`src/rtl/wave_meter_pkg.sv`:
```
`default_nettype none
// ============================================================================
// Module      : wave_meter_pkg
// Description : Shared definitions for the wave_meter block. Holds the default
//               sample width, the power-up threshold midpoint and the encoding
//               of the hysteresis crossing state machine.
// Revision    : 1.0 - initial release
// ============================================================================
package wave_meter_pkg;

    localparam int DATA_W_DEF = 8;
    localparam int MID_RESET  = 128;

    // ARM: no history yet, the first valid sample decides LOW or HIGH
    typedef enum logic [1:0] {
        CROSS_ARM  = 2'd0,
        CROSS_LOW  = 2'd1,
        CROSS_HIGH = 2'd2
    } cross_state_e;

endpackage : wave_meter_pkg
`default_nettype wire

```
`src/rtl/hyst_crossing_detector.sv`:
```
`default_nettype none
// ============================================================================
// Module      : hyst_crossing_detector
// Description : Rising threshold-crossing detector with a hysteresis band of
//               +/-HYST around a programmable midpoint. Thresholds saturate at
//               the ends of the sample range.
// Ports       : clk     - rising-edge clock
//               rst_n   - asynchronous active-low reset (state -> ARM)
//               sample  - unsigned sample
//               valid   - sample is valid; the FSM only advances when set
//               mid     - midpoint threshold
//               restart - force the FSM back to ARM on the next edge
//               rise    - one-cycle pulse on a LOW->HIGH transition
// Revision    : 1.0 - initial release
// ============================================================================
module hyst_crossing_detector
    import wave_meter_pkg::*;
#(
    parameter int DATA_W = DATA_W_DEF,
    parameter int HYST   = 8
) (
    input  logic              clk,
    input  logic              rst_n,
    input  logic [DATA_W-1:0] sample,
    input  logic              valid,
    input  logic [DATA_W-1:0] mid,
    input  logic              restart,
    output logic              rise
);

    localparam logic [DATA_W:0] HYST_EXT = (DATA_W+1)'(HYST);

    cross_state_e      state_q, state_d;
    logic [DATA_W:0]   hi_sum;
    logic [DATA_W:0]   lo_diff;
    logic [DATA_W-1:0] hi;
    logic [DATA_W-1:0] lo;

    // One extra bit catches overflow of mid+HYST and borrow of mid-HYST
    always_comb begin
        hi_sum  = {1'b0, mid} + HYST_EXT;
        lo_diff = {1'b0, mid} - HYST_EXT;
        hi      = hi_sum[DATA_W]  ? '1 : hi_sum[DATA_W-1:0];
        lo      = lo_diff[DATA_W] ? '0 : lo_diff[DATA_W-1:0];
    end

    always_comb begin
        state_d = state_q;
        rise    = 1'b0;
        if (valid) begin
            case (state_q)
                CROSS_ARM:  state_d = (sample >= mid) ? CROSS_HIGH : CROSS_LOW;
                CROSS_LOW: begin
                    if (sample >= hi) begin
                        state_d = CROSS_HIGH;
                        rise    = 1'b1;
                    end
                end
                CROSS_HIGH: begin
                    if (sample <= lo) begin
                        state_d = CROSS_LOW;
                    end
                end
                default:    state_d = CROSS_ARM;
            endcase
        end
        if (restart) begin
            state_d = CROSS_ARM;
        end
    end

    always_ff @(posedge clk or negedge rst_n) begin
        if (!rst_n) begin
            state_q <= CROSS_ARM;
        end else begin
            state_q <= state_d;
        end
    end

endmodule : hyst_crossing_detector
`default_nettype wire

```
`src/rtl/wave_meter.sv`:
```
`default_nettype none
// ============================================================================
// Module      : wave_meter
// Description : Measures an unsigned sampled waveform over a fixed gate window:
//               counts rising hysteresis crossings and tracks min/max, then
//               latches freq_count, vmax, vmin and vpp at the window end.
// Ports       : sys_clk      - rising-edge clock
//               reset        - asynchronous active-low reset
//               sample_in    - waveform sample (unsigned)
//               sample_valid - sample_in valid this cycle
//               freq_count   - rising crossings in the last completed window
//               vmax / vmin  - extreme samples of the last window
//               vpp          - vmax - vmin
//               meas_valid   - one-cycle pulse when the outputs update
//               signal_lost  - last window had zero crossings
// Revision    : 1.0 - initial release
// ============================================================================
module wave_meter
    import wave_meter_pkg::*;
#(
    parameter int DATA_W      = DATA_W_DEF,
    parameter int CNT_W       = 24,
    parameter int GATE_CYCLES = 1000000,
    parameter int HYST        = 8
) (
    input  logic              sys_clk,
    input  logic              reset,
    input  logic [DATA_W-1:0] sample_in,
    input  logic              sample_valid,
    output logic [CNT_W-1:0]  freq_count,
    output logic [DATA_W-1:0] vmax,
    output logic [DATA_W-1:0] vmin,
    output logic [DATA_W-1:0] vpp,
    output logic              meas_valid,
    output logic              signal_lost
);

    localparam int                GATE_W    = $clog2(GATE_CYCLES);
    localparam logic [GATE_W-1:0] GATE_LAST = GATE_W'(GATE_CYCLES - 1);
    localparam logic [DATA_W-1:0] MID_INIT  = (DATA_W == DATA_W_DEF) ? DATA_W'(MID_RESET)
                                                                     : {1'b1, {(DATA_W-1){1'b0}}};

    logic [GATE_W-1:0] gate_q, gate_d;
    logic [DATA_W-1:0] mid_q, mid_d;
    logic [DATA_W-1:0] run_max_q, run_max_d;
    logic [DATA_W-1:0] run_min_q, run_min_d;
    logic [CNT_W-1:0]  edge_cnt_q, edge_cnt_d;
    logic              seen_q, seen_d;
    logic [CNT_W-1:0]  freq_count_q, freq_count_d;
    logic [DATA_W-1:0] vmax_q, vmax_d;
    logic [DATA_W-1:0] vmin_q, vmin_d;
    logic [DATA_W-1:0] vpp_q, vpp_d;
    logic              meas_valid_q, meas_valid_d;
    logic              signal_lost_q, signal_lost_d;

    logic              tc;
    logic              rise;
    logic              restart;
    logic [DATA_W-1:0] max_upd;
    logic [DATA_W-1:0] min_upd;
    logic [CNT_W-1:0]  cnt_upd;
    logic              seen_upd;
    logic [DATA_W:0]   mid_sum;

    hyst_crossing_detector #(
        .DATA_W (DATA_W),
        .HYST   (HYST)
    ) u_cross (
        .clk     (sys_clk),
        .rst_n   (reset),
        .sample  (sample_in),
        .valid   (sample_valid),
        .mid     (mid_q),
        .restart (restart),
        .rise    (rise)
    );

    // *_upd include the current sample so the terminal-cycle sample lands in
    // the closing window's results.
    always_comb begin
        tc       = (gate_q == GATE_LAST);
        max_upd  = (sample_valid && (sample_in > run_max_q)) ? sample_in : run_max_q;
        min_upd  = (sample_valid && (sample_in < run_min_q)) ? sample_in : run_min_q;
        cnt_upd  = (rise && (edge_cnt_q != '1)) ? edge_cnt_q + CNT_W'(1) : edge_cnt_q;
        seen_upd = seen_q | sample_valid;
        mid_sum  = {1'b0, max_upd} + {1'b0, min_upd};
        restart  = tc && !seen_upd;
    end

    always_comb begin
        gate_d        = tc ? '0 : gate_q + GATE_W'(1);
        mid_d         = mid_q;
        run_max_d     = max_upd;
        run_min_d     = min_upd;
        edge_cnt_d    = cnt_upd;
        seen_d        = seen_upd;
        freq_count_d  = freq_count_q;
        vmax_d        = vmax_q;
        vmin_d        = vmin_q;
        vpp_d         = vpp_q;
        meas_valid_d  = tc;
        signal_lost_d = signal_lost_q;
        if (tc) begin
            freq_count_d  = cnt_upd;
            signal_lost_d = (cnt_upd == '0);
            run_max_d     = '0;
            run_min_d     = '1;
            edge_cnt_d    = '0;
            seen_d        = 1'b0;
            if (seen_upd) begin
                vmax_d = max_upd;
                vmin_d = min_upd;
                vpp_d  = max_upd - min_upd;
                mid_d  = mid_sum[DATA_W:1];
            end else begin
                vmax_d = '0;
                vmin_d = '0;
                vpp_d  = '0;
                mid_d  = MID_INIT;
            end
        end
    end

    always_ff @(posedge sys_clk or negedge reset) begin
        if (!reset) begin
            gate_q        <= '0;
            mid_q         <= MID_INIT;
            run_max_q     <= '0;
            run_min_q     <= '1;
            edge_cnt_q    <= '0;
            seen_q        <= 1'b0;
            freq_count_q  <= '0;
            vmax_q        <= '0;
            vmin_q        <= '0;
            vpp_q         <= '0;
            meas_valid_q  <= 1'b0;
            signal_lost_q <= 1'b0;
        end else begin
            gate_q        <= gate_d;
            mid_q         <= mid_d;
            run_max_q     <= run_max_d;
            run_min_q     <= run_min_d;
            edge_cnt_q    <= edge_cnt_d;
            seen_q        <= seen_d;
            freq_count_q  <= freq_count_d;
            vmax_q        <= vmax_d;
            vmin_q        <= vmin_d;
            vpp_q         <= vpp_d;
            meas_valid_q  <= meas_valid_d;
            signal_lost_q <= signal_lost_d;
        end
    end

    assign freq_count  = freq_count_q;
    assign vmax        = vmax_q;
    assign vmin        = vmin_q;
    assign vpp         = vpp_q;
    assign meas_valid  = meas_valid_q;
    assign signal_lost = signal_lost_q;

endmodule : wave_meter
`default_nettype wire

```
`config.mk`:
```
export PLATFORM = asap7
export DESIGN_NAME = wave_meter
export DESIGN_NICKNAME = d
export VERILOG_FILES = /design/src/rtl/wave_meter_pkg.sv /design/src/rtl/hyst_crossing_detector.sv /design/src/rtl/wave_meter.sv
export SDC_FILE = /design/constraint.sdc
export NUM_CORES = 1
export LEC_CHECK = 0
export ABC_AREA = 1
export BUFFER_PORTS_ARGS = -buffer_cell BUFx4_ASAP7_75t_R
export CAP_MARGIN = 20
export CORE_MARGIN = 1
export CORE_UTILIZATION = 65
export CORNER = BC
export CTS_BUF_LIST = BUFx8_ASAP7_75t_R BUFx16f_ASAP7_75t_R
export CTS_CLUSTER_DIAMETER = 15
export DETAILED_ROUTE_END_ITERATION = 10
export PLACE_DENSITY = 0.87
export SLEW_MARGIN = 20
export SYNTH_ARGS = -nofsm -noshare
export SYNTH_HDL_FRONTEND = slang
export SYNTH_HIERARCHICAL = 1
export SYNTH_MINIMUM_KEEP_SIZE = 0
export SYNTH_SLANG_ARGS = --single-unit
```
`constraint.sdc`:
```
# times in ps, capacitances in fF
create_clock -name sys_clk -period 530 [get_ports sys_clk]
set_clock_uncertainty 10 [all_clocks]
set_input_delay 106 -clock sys_clk [delete_from_list [all_inputs] [get_ports sys_clk]]
set_output_delay 106 -clock sys_clk [all_outputs]
set_load 10 [all_outputs]
```
==> results.py, run 1 <==
metrics = {
    "global_routing": {
        "grt_pass1_vias": 8956,
        "use_m3_pct": 26.5,
        "grt_max_degree": 122,
        "grt.busiest_layer": "M2",
        "grt_pass1_wl_mm": 4.36,
        "grt_usage_pct": 11.9,
        "overflow": 0,
        "m4_usage_pct": 2.37,
        "grt_util_m2_pct": 26.5,
    },
    "pwr": {
        "combPwrFrac_pct": 51.4,
        "irDropWorstVdd_uv": 5610,
        "p_leak_nw": 90.5,
        "power_density_mw_per_mm2": 11400,
        "clock_power_share_pct": 28.2,
        "seqPwrFrac_pct": 20.4,
        "power.internal_mw": 0.947,
        "power.switching_mw": 0.857,
        "switching_share_pct": 47.5,
    },
    "detailed_routing": {
        "ant_nets": 0,
        "drc": 0,
        "m2_length_um": 939,
        "wl_m4_um": 236,
        "dr.pass1.iters": 4,
        "first_iter_violations": 151,
        "wl_m3_mm": 1.45,
        "routed_via_density": 6.98,
        "route.vias.total": 9589,
        "wl_per_cell_um": 1.94,
        "wl_mm": 2.66,
    },
    "floorplanning": {
        "io_pins": 61,
        "coreArea_um2": 213,
        "start_util_pct": 65.9,
        "die_h_um": 16.7,
        "die_w_um": 16.7,
        "num_rows": 54,
        "floorplan.die_area_um2": 279,
    },
    "critical_path": {
        "cp_slowest_stage_delay_ps": 82,
        "crit_fanout": 24,
        "endpoint_kind": "register",
        "criticalPathCategory": "reg2reg",
        "worst_ep_arrival_time_ps": 474,
        "start_kind": "register",
        "required_ps": 562,
        "slowest_stage": "NOR2x1",
        "cp_cell_sequence": "NOR2x1 > AND3x1 > AND2x2 > NAND2x1 > INVx2 > AND3x1 > BUFx3 > INVx1 > NOR2x1 > AO22x1",
    },
    "synth": {
        "syn_area_per_cell_um2": 0.129,
        "synthCells": 1093,
        "synthesis.area_um2": 141,
        "synth_seq_area_share_pct": 32.6,
        "synth-warning-count": 33,
        "synth-seq-cells": 121,
        "yosysUniqueCellTypes": 39,
    },
    "timing": {
        "slew_headroom_pct": 51.0,
        "finalSetupViolations": 0,
        "fin_crit_ps": 442,
        "fin_crit_sh_pct": 83.3,
        "grt_setup_unrepaired": "false",
        "tightest_slew_ps": 157,
        "hold_violations": 0,
        "fmax_mhz": 2260,
        "fin_setup_tns_ps": 0,
        "finalMaxSlewViolations": 0,
    },
    "placement": {
        "hpwl_mm": 1.97,
        "gp_congestion": 0.577,
        "portBuffers": 60,
    },
    "cts": {
        "clk_latency_ps": 60,
        "numClockSinks": 121,
        "cts.clk_slew.worst_paths_ps": 11,
        "cts_buffer_depth": 2,
        "htree_levels": 4,
        "cts_resized": 0,
        "cts_setup_buffers": 0,
        "cts-root-buf": "BUFx8",
        "cts_buffers": 17,
        "cts_tree": "done",
        "hold_buffers": 0,
    },
    "final_layout": {
        "layout.nets": 1266,
        "layout-drive-gt1-share_pct": 19.4,
        "areaGrowthSynthToFinish_pct": 12.6,
        "finish.utilization_pct": 74.3,
        "antennaDiodeCount": 0,
        "nFillCells": 1067,
    },
    "run": {
        "drv_cap": 0,
    },
    "min_path": {
        "min_path_type": "reg2reg",
    },
    "outcome": {
        "status": "completed",
    },
}
[layout make-up]
type,count,area [um2],area share [%]
multi-input combinational,727,80.7,51.0
sequential,121,45.9,28.9
inverter,196,8.72,5.50
timing repair buffer,69,7.44,4.69
clock buffer,18,5.48,3.46
tie,121,5.29,3.34
tap,108,3.15,1.99
clock inverter,14,1.76,1.11
[per-layer routing]
metal | up-vias | part of all wire, %
M6 | 0 | 0
M5 | 0 | 1.4
M3 | 558 | 54
M4 | 54 | 8.9
M1 | 3652 | -
M2 | 5325 | 35
M7 | - | 0
[sequential cells by signal, indices dropped and copies added, names as in the netlist]
signal           flops
edge_cnt_q          24
freq_count          24
gate_q              20
mid_q                8
run_max_q            8
run_min_q            8
vmax                 8
vmin                 8
vpp                  8
u_cross/state_q      2
meas_valid           1
seen_q               1
signal_lost          1
[worst max-delay path: cells and delay by family, from the launching register on]
kind                   cells  cell delay, ps
AND/OR/NAND/NOR            6             182
flip-flops                 1              49
AO/OA/AOI/OAI              1              31
buffers and inverters      3             136
[path summary, 6_finish.rpt]
| check | depth (start not counted) | slack (ps) | from | endpoint |
|---|---|---|---|---|
| setup / recovery | 10 | 88 | gate_q[0] | mid_q[1] |
| hold / removal | 0 | 26 | gate_q[0] | gate_q[0] |
| setup reg to reg | 10 | 88 | gate_q[0] | mid_q[1] |
| hold reg to reg | 0 | 26 | gate_q[0] | gate_q[0] |
| max in group asynchronous | 2 | 388 | reset | mid_q[7] |
| min in group asynchronous | 1 | 45 | reset | vmin[2] |
[stage by stage]
stage / area, um2 / hold slack (ps) / power [mW] / std cells / setup WS [ps]
finish: 158 / 26.1 / 1.80 / 1374 / 88.4
global placement: 150 / 26.7 / 1.28 / 1339 / 72.3
detailed placement: 151 / 27.3 / 1.29 / 1340 / 67.5
global route: 158 / 27.1 / 1.86 / 1374 / 75.7
CTS: 158 / 26.2 / 1.80 / 1372 / 93.0
floorplan: 146 / 25.1 / 1.24 / 1212 / 125
[power by group through the flow]
| stage | combinational (mW) | clock (mW) | sequential, mW |
|---|---|---|---|
| after floorplan | 0.895 | 0 | 0.344 |
| after global placement | 0.911 | 0 | 0.372 |
| after detailed placement | 0.920 | 0 | 0.373 |
| after CTS | 0.925 | 0.511 | 0.368 |
| after global routing | 0.969 | 0.524 | 0.370 |
| final | 0.927 | 0.509 | 0.368 |
[kinds of logic (layout without fill, tap and decap cells)]
| family | count (synthesis) | in the layout | synth area share (%) |
|---|---|---|---|
| DFF | 121 | 121 | 32.6 |
| buffers and inverters | 243 | 297 | 9.96 |
| xor gates and xnor gates | 56 | 56 | 6.40 |
| AOI/OAI and AO/OA | 272 | 272 | 21.7 |
| other | 2 | 121 | 0.0622 |
| adders and majority gates | 2 | 2 | 0.290 |
| and+or+nand+nor | 397 | 397 | 28.9 |
[cell usage after synthesis]
master | n | area (um2)
AND4x1 | 5 | 0.510
XOR2x2 | 46 | 7.38
AND2x2 | 35 | 3.06
DFFASRHQNx1 | 121 | 45.9
AO22x1 | 5 | 0.656
OA21x2 | 22 | 2.25
BUFx8 | 2 | 0.350
OAI21x1 | 105 | 12.2
BUFx3 | 9 | 0.787
BUFx2 | 17 | 1.24
OR4x1 | 3 | 0.306
XNOR2x2 | 8 | 1.28
BUFx4f | 3 | 0.350
BUFx6f | 14 | 2.04
TIEHIx1 | 2 | 0.0875
OR2x2 | 3 | 0.262
INVx2 | 8 | 0.467
NAND2x2 | 12 | 1.75
AND3x1 | 15 | 1.31
AOI22x1 | 3 | 0.437
XOR2x1 | 2 | 0.350
NAND3x2 | 4 | 1.17
AOI21x1 | 73 | 8.51
AND5x1 | 3 | 0.350
OR3x1 | 1 | 0.0875
INVx1 | 187 | 8.18
INVx3 | 1 | 0.0729
OAI22x1 | 8 | 1.17
OA211x2 | 1 | 0.117
BUFx12f | 2 | 0.525
NAND2x1 | 131 | 11.5
NAND3x1 | 32 | 5.13
FAx1 | 2 | 0.408
NOR2x1 | 125 | 10.9
OR5x1 | 1 | 0.117
AO21x1 | 41 | 3.59
AO32x1 | 14 | 1.63
NOR2x2 | 4 | 0.583
NOR3x1 | 23 | 3.69
[cell usage in the layout (no fill, tap or decap), types with 8 or more instances in the layout]
cell type	count
AND2x2	35
AND3x1	15
AO21x1	41
AO32x1	14
AOI21x1	73
BUFx16f	18
BUFx4	60
DFFASRHQNx1	121
INVx1	187
INVx2	8
NAND2x1	131
NAND2x2	12
NAND3x1	32
NOR2x1	125
NOR3x1	23
OA21x2	22
OAI21x1	105
OAI22x1	8
TIEHIx1	121
XNOR2x2	8
XOR2x2	46
No activity file was read; power rests on OpenSTA's default activity.
==> run 2: changes to the inputs <==
ABC_AREA = 0   (was 1)
CORE_UTILIZATION = 55   (was 65)
PLACE_DENSITY = 0.8   (was 0.87)
clock period = 390 ps   (was 530 ps; I/O delays follow)
==> results.py, run 2 <==
metrics = {
    "pwr": {
        "total_power_mw": 2.26,
        "power.internal_mw": 1.48,
        "power_density_mw_per_mm2": 15800,
        "irDropWorstVdd_uv": 6710,
        "switching_share_pct": 34.4,
        "clock_power_share_pct": 29.2,
        "seqPwrFrac_pct": 19.2,
        "combPwrFrac_pct": 51.6,
        "p_leak_nw": 88.7,
        "power.switching_mw": 0.777,
    },
    "final_layout": {
        "layout.nets": 1094,
        "final_common_cell": "BUFx3",
        "layout-drive-gt1-share_pct": 43.1,
        "areaGrowthSynthToFinish_pct": 30.9,
        "most-common-layout-cells": "144 x BUFx3, 121 x DFFASRHQNx1, 121 x TIEHIx1",
        "antennaDiodeCount": 0,
        "nFillCells": 902,
    },
    "synth": {
        "ys_async_sr_fraction_pct": 100,
        "synth_top_area_cell": "DFFASRHQNx1",
        "synthCells": 756,
        "synth_seq_area_share_pct": 42.0,
        "ys.flop_type": "DFFASRHQNx1",
        "synth-seq-cells": 121,
        "synth.top_cell.area_share_pct": 42.0,
        "netlist_top_cells_area": "DFFASRHQNx1 42%, AND2x2 5.7%, XOR2x2 5.3%",
        "yosysUniqueCellTypes": 50,
        "syn_area_per_cell_um2": 0.145,
        "synthesis.area_um2": 109,
        "ys_top_cells_by_count": "121 x DFFASRHQNx1, 99 x INVx1, 71 x AND2x2",
        "synth-warning-count": 33,
        "synthMostInstantiatedCell": "DFFASRHQNx1",
    },
    "floorplanning": {
        "start_util_pct": 56.5,
        "coreArea_um2": 193,
        "die_w_um": 16.1,
        "num_rows": 51,
        "io_pins": 61,
        "floorplan.die_area_um2": 259,
        "die_h_um": 16.1,
    },
    "global_routing": {
        "grt_max_degree": 87,
        "grt_pass1_vias": 7370,
        "grt_usage_pct": 10.7,
        "overflow": 0,
        "grt_pass1_wl_mm": 3.62,
    },
    "placement": {
        "portBuffers": 60,
        "post-place-ws_ps": -90.6,
        "gp_congestion": 0.581,
        "hpwl_mm": 1.63,
    },
    "run": {
        "drv_cap": 0,
    },
    "detailed_routing": {
        "dr.pass1.iters": 4,
        "drc": 0,
        "routed_via_density": 6.99,
        "first_iter_violations": 237,
        "route.vias.total": 8341,
        "ant_nets": 0,
        "wl_mm": 2.27,
        "wl_m4_um": 253,
        "wl_per_cell_um": 1.90,
        "wl_m3_mm": 1.12,
        "m2_length_um": 853,
    },
    "critical_path": {
        "required_ps": 423,
        "crit_fanout": 6,
        "crit_end": "signal_lost",
        "r2r_end": "signal_lost",
        "criticalPathCategory": "reg2reg",
        "start_kind": "register",
        "rr_worst_depth": 20,
        "r2r_start": "mid_q[4]",
        "r2r_slack_ps": -62,
        "endpoint_kind": "register",
        "crit_start": "mid_q[4]",
        "worst_ep_arrival_time_ps": 484,
    },
    "cts": {
        "cts.clk_slew.worst_paths_ps": 9,
        "cts_tree": "done",
        "cts-root-buf": "BUFx8",
        "cts_buffers": 17,
        "numClockSinks": 121,
        "htree_levels": 4,
        "clk_latency_ps": 61,
        "cts_buffer_depth": 2,
    },
    "min_path": {
        "min_path_type": "in2async",
    },
    "outcome": {
        "violations": "negative setup slack",
        "status": "finished, violations left",
    },
    "timing": {
        "finalMaxSlewViolations": 0,
        "finalSetupViolations": 13,
        "fin_crit_sh_pct": 116,
        "tightest_slew_ps": 254,
        "slew_headroom_pct": 20.6,
        "fin_crit_ps": 452,
        "fmax_mhz": 2210,
        "worst_hold_slack_ps": 24.4,
        "grt_setup_unrepaired": "true",
        "hold_violations": 0,
        "setup_slack_ps": -61.5,
    },
}
## run 2: cell types whose count changed after synthesis, sizes merged, moves of 17 or more
cell and delta:
NOR2 -104, NAND2 -103, INV -95, OAI21 -84, AOI21 -63, AND2 +36
OR3 +36, NAND3 -35, AO22 +24, NOR3 -18, MAJ +17
## run 2: power groups by stage
stage               Combinational [mW]  Sequential (mW)  Clock (mW)
CTS                               1.13            0.432       0.662
floorplan                        0.823            0.433           0
finish                            1.17            0.433       0.660
global route                      1.20            0.436       0.679
detailed placement                1.09            0.437           0
global placement                  1.09            0.436           0
## run 2: area by class of cell
| type | count | area, um2 | area share [%] |
|---|---|---|---|
| sequential | 121 | 45.9 | 32.1 |
| tie | 121 | 5.29 | 3.70 |
| inverter | 101 | 4.59 | 3.21 |
| clock inverter | 10 | 0.671 | 0.469 |
| tap | 102 | 2.97 | 2.08 |
| clock buffer | 20 | 5.83 | 4.08 |
| timing repair buffer | 223 | 21.5 | 15.1 |
| multi-input combinational | 496 | 56.2 | 39.3 |
## run 2: worst min path at each step
stage	startpoint	endpoint	slack, ps	depth (start not counted)
2_1_floorplan	mid_q[0]	mid_q[0]	27	1
3_3_place_gp	vmax[6]	vmax[6]	28	1
3_5_place_dp	vpp[3]	vpp[3]	29	1
4_1_cts	vpp[3]	vpp[3]	29	1
5_1_grt	reset	vmax[3]	29	1
6_report	reset	vmax[3]	24	1
## run 2: logic make-up after synthesis
| logic type | Yosys count | synth area share [%] |
|---|---|---|
| AO/OA/AOI/OAI | 175 | 19.5 |
| XOR/XNOR | 50 | 7.37 |
| adder cells (fa/ha/maj) | 19 | 2.42 |
| buffers and inverters | 137 | 7.17 |
| flip-flops | 121 | 42.0 |
| other | 2 | 0.0801 |
| AND/OR/NAND/NOR | 252 | 21.5 |
## run 2: layer usage
| metal | GRT usage [%] | part of all wire [%] |
|---|---|---|
| M4 | 2.59 | 11 |
| M3 | 20.8 | 49 |
| M5 | 2.39 | 2.1 |
| M7 | 0 | 0 |
| M6 | 0 | 0 |
| M2 | 26.5 | 38 |
## run 2: through the flow
step / TNS (ps) / std cells / util [%] / cell area, um2
6_report: -293 / 1194 / 74.0 / 143
5_1_grt: -487 / 1194 / 74.0 / 143
4_1_cts: -293 / 1183 / 73.5 / 142
3_5_place_dp: -1353 / 1138 / 68.8 / 133
3_3_place_gp: -1286 / 1138 / 68.8 / 133
2_1_floorplan: -207 / 875 / - / 115
## run 2: timing repair
action | in CTS | in global routing
resized for setup | 32 | 4
setup buffers | 18 | 12
pin swaps | 23 | 21
setup endpoints to repair | 22 | 20
hold buffers | 0 | 0
## run 2: worst max-delay path: stages (launching register included)
cell         delay (ps)
DFFASRHQNx1          41
INVx2                12
BUFx4f               18
AND3x1               14
AO21x2               20
AND2x2               16
AOI221x1              9
AO221x1              26
NAND2x1               9
OR4x1                30
INVx2                 9
INVx2                 6
OR3x2                28
OR2x2                19
OR3x1                22
OR3x1                25
XOR2x2               22
OR5x1                27
OR5x1                31
OR5x1                29
OAI22x1              11
==> run 3: changes to the inputs <==
SKIP_CTS_REPAIR_TIMING = 1   (was unset)
SLEW_MARGIN = unset   (was 20)
==> results.py, run 3 (same netlist as run 2, synthesis figures left out) <==
metrics = {
    "floorplanning": {
        "die_h_um": 16.1,
        "coreArea_um2": 193,
        "num_rows": 51,
        "die_w_um": 16.1,
        "io_pins": 61,
        "start_util_pct": 56.5,
        "floorplan.die_area_um2": 259,
    },
    "cts": {
        "cts_buffers": 17,
        "cts_tree": "done",
        "htree_levels": 4,
        "numClockSinks": 121,
        "cts_buffer_depth": 2,
        "cts-root-buf": "BUFx8",
        "cts.clk_slew.worst_paths_ps": 9,
        "clk_latency_ps": 60,
    },
    "critical_path": {
        "crit_fanout": 3,
        "cp_top_family": "simple AND/OR/NAND/NOR gates",
        "cp_slowest_stage_delay_ps": 49,
        "cp_num_cells": 19,
        "required_ps": 421,
        "start_kind": "register",
        "cpMostUsedCell": "OR5x1",
        "path_buf_inv": 4,
        "criticalPathCategory": "reg2reg",
        "rr_worst_depth": 19,
        "slowest_stage": "DFFASRHQNx1",
        "endpoint_kind": "register",
        "cp_cell_sequence": "INVx1 > INVx1 > OA21x2 > OA222x2 > AO221x1 > AO221x1 > NAND2x1 > OR4x1 > INVx2 > INVx2 > OR3x2 > OR2x2 > OR3x1 > OR3x1 > XOR2x2 > OR5x1 > OR5x1 > OR5x1 > OAI22x1",
        "worst_ep_arrival_time_ps": 484,
    },
    "timing": {
        "slew_headroom_pct": 23.5,
        "hold_violations": 0,
        "grt_setup_unrepaired": "true",
        "worst_hold_slack_ps": 24.2,
        "fin_crit_sh_pct": 116,
        "fmax_mhz": 2210,
        "setup_slack_ps": -62.1,
        "fin_crit_ps": 452,
        "tightest_slew_ps": 245,
        "finalMaxSlewViolations": 0,
        "finalSetupViolations": 16,
    },
    "outcome": {
        "status": "finished, violations left",
        "violations": "negative setup slack",
    },
    "placement": {
        "portBuffers": 60,
        "gp_congestion": 0.581,
        "dp.cells": 1138,
        "hpwl_mm": 1.63,
        "place_area_um2": 133,
    },
    "global_routing": {
        "grt_max_degree": 87,
        "grt_pass1_vias": 7247,
        "grt_pass1_wl_mm": 3.53,
        "grt_usage_pct": 10.4,
        "overflow": 0,
    },
    "detailed_routing": {
        "first_iter_violations": 253,
        "route.vias.total": 8248,
        "ant_nets": 0,
        "drc": 0,
        "routed_via_density": 6.97,
        "wl_mm": 2.22,
        "dr.pass1.iters": 4,
        "wl_per_cell_um": 1.88,
    },
    "final_layout": {
        "areaGrowthSynthToFinish_pct": 29.9,
        "antennaDiodeCount": 0,
        "finish.utilization_pct": 73.4,
        "final_area_um2": 142,
        "final_cells": 1184,
        "layout.nets": 1084,
        "final_common_cell": "BUFx3",
        "most-common-layout-cells": "133 x BUFx3, 121 x DFFASRHQNx1, 121 x TIEHIx1",
        "layout-drive-gt1-share_pct": 42.5,
    },
    "pwr": {
        "irDropWorstVdd_uv": 6600,
        "power_density_mw_per_mm2": 15800,
        "p_leak_nw": 87.4,
    },
    "min_path": {
        "min_path_type": "in2async",
    },
    "run": {
        "drv_cap": 0,
    },
}
[run 3: cell count changes in the layout (fill, tap and decap cells not counted)]
| cell | previous run | this run |
|---|---|---|
| BUFx3 | 144 | 133 |
| AND2x2 | 66 | 69 |
| AND2x4 | 5 | 2 |
| BUFx2 | 0 | 1 |
| BUFx4f | 4 | 3 |
| BUFx6f | 15 | 16 |
| NOR2x1 | 24 | 25 |
| NOR2x2 | 1 | 0 |
[run 3: final timing paths]
check / start / endpoint / slack, ps
min in group sys_clk: vpp[3] / vpp[3] / 29
hold / removal: reset / vmax[3] / 24
setup reg to reg: mid_q[0] / signal_lost / -62
max in group asynchronous: reset / run_min_q[0] / 237
setup / recovery: mid_q[0] / signal_lost / -62
hold reg to reg: vpp[3] / vpp[3] / 29
[run 3: through the flow]
step / worst slack [ps] / power, mW / TNS [ps]
floorplan: -76.7 / 1.26 / -207
global placement: -85.5 / 1.52 / -1286
detailed placement: -90.6 / 1.53 / -1353
CTS: -71.0 / 2.19 / -453
global route: -73.3 / 2.29 / -454
finish: -62.1 / 2.24 / -279
[run 3: layer usage]
layer	wire [um]	GRT usage, %
M4	252	2.62
M3	1080	20.0
M2	837	25.9
M7	0	0
M5	50	2.42
M6	0	0
[run 3: final cells by class]
type	instances	area, um2
timing repair buffer	213	20.7
tap	102	2.97
fill	913	51.4
sequential	121	45.9
clock inverter	10	0.671
multi-input combinational	496	56.0
clock buffer	20	5.83
tie	121	5.29
inverter	101	4.59
[run 3: where the power goes]
| group | internal (mW) | switching, mW |
|---|---|---|
| Clock | 0.435 | 0.223 |
| Sequential | 0.380 | 0.0534 |
| Combinational | 0.656 | 0.491 |
| Total | 1.47 | 0.767 |
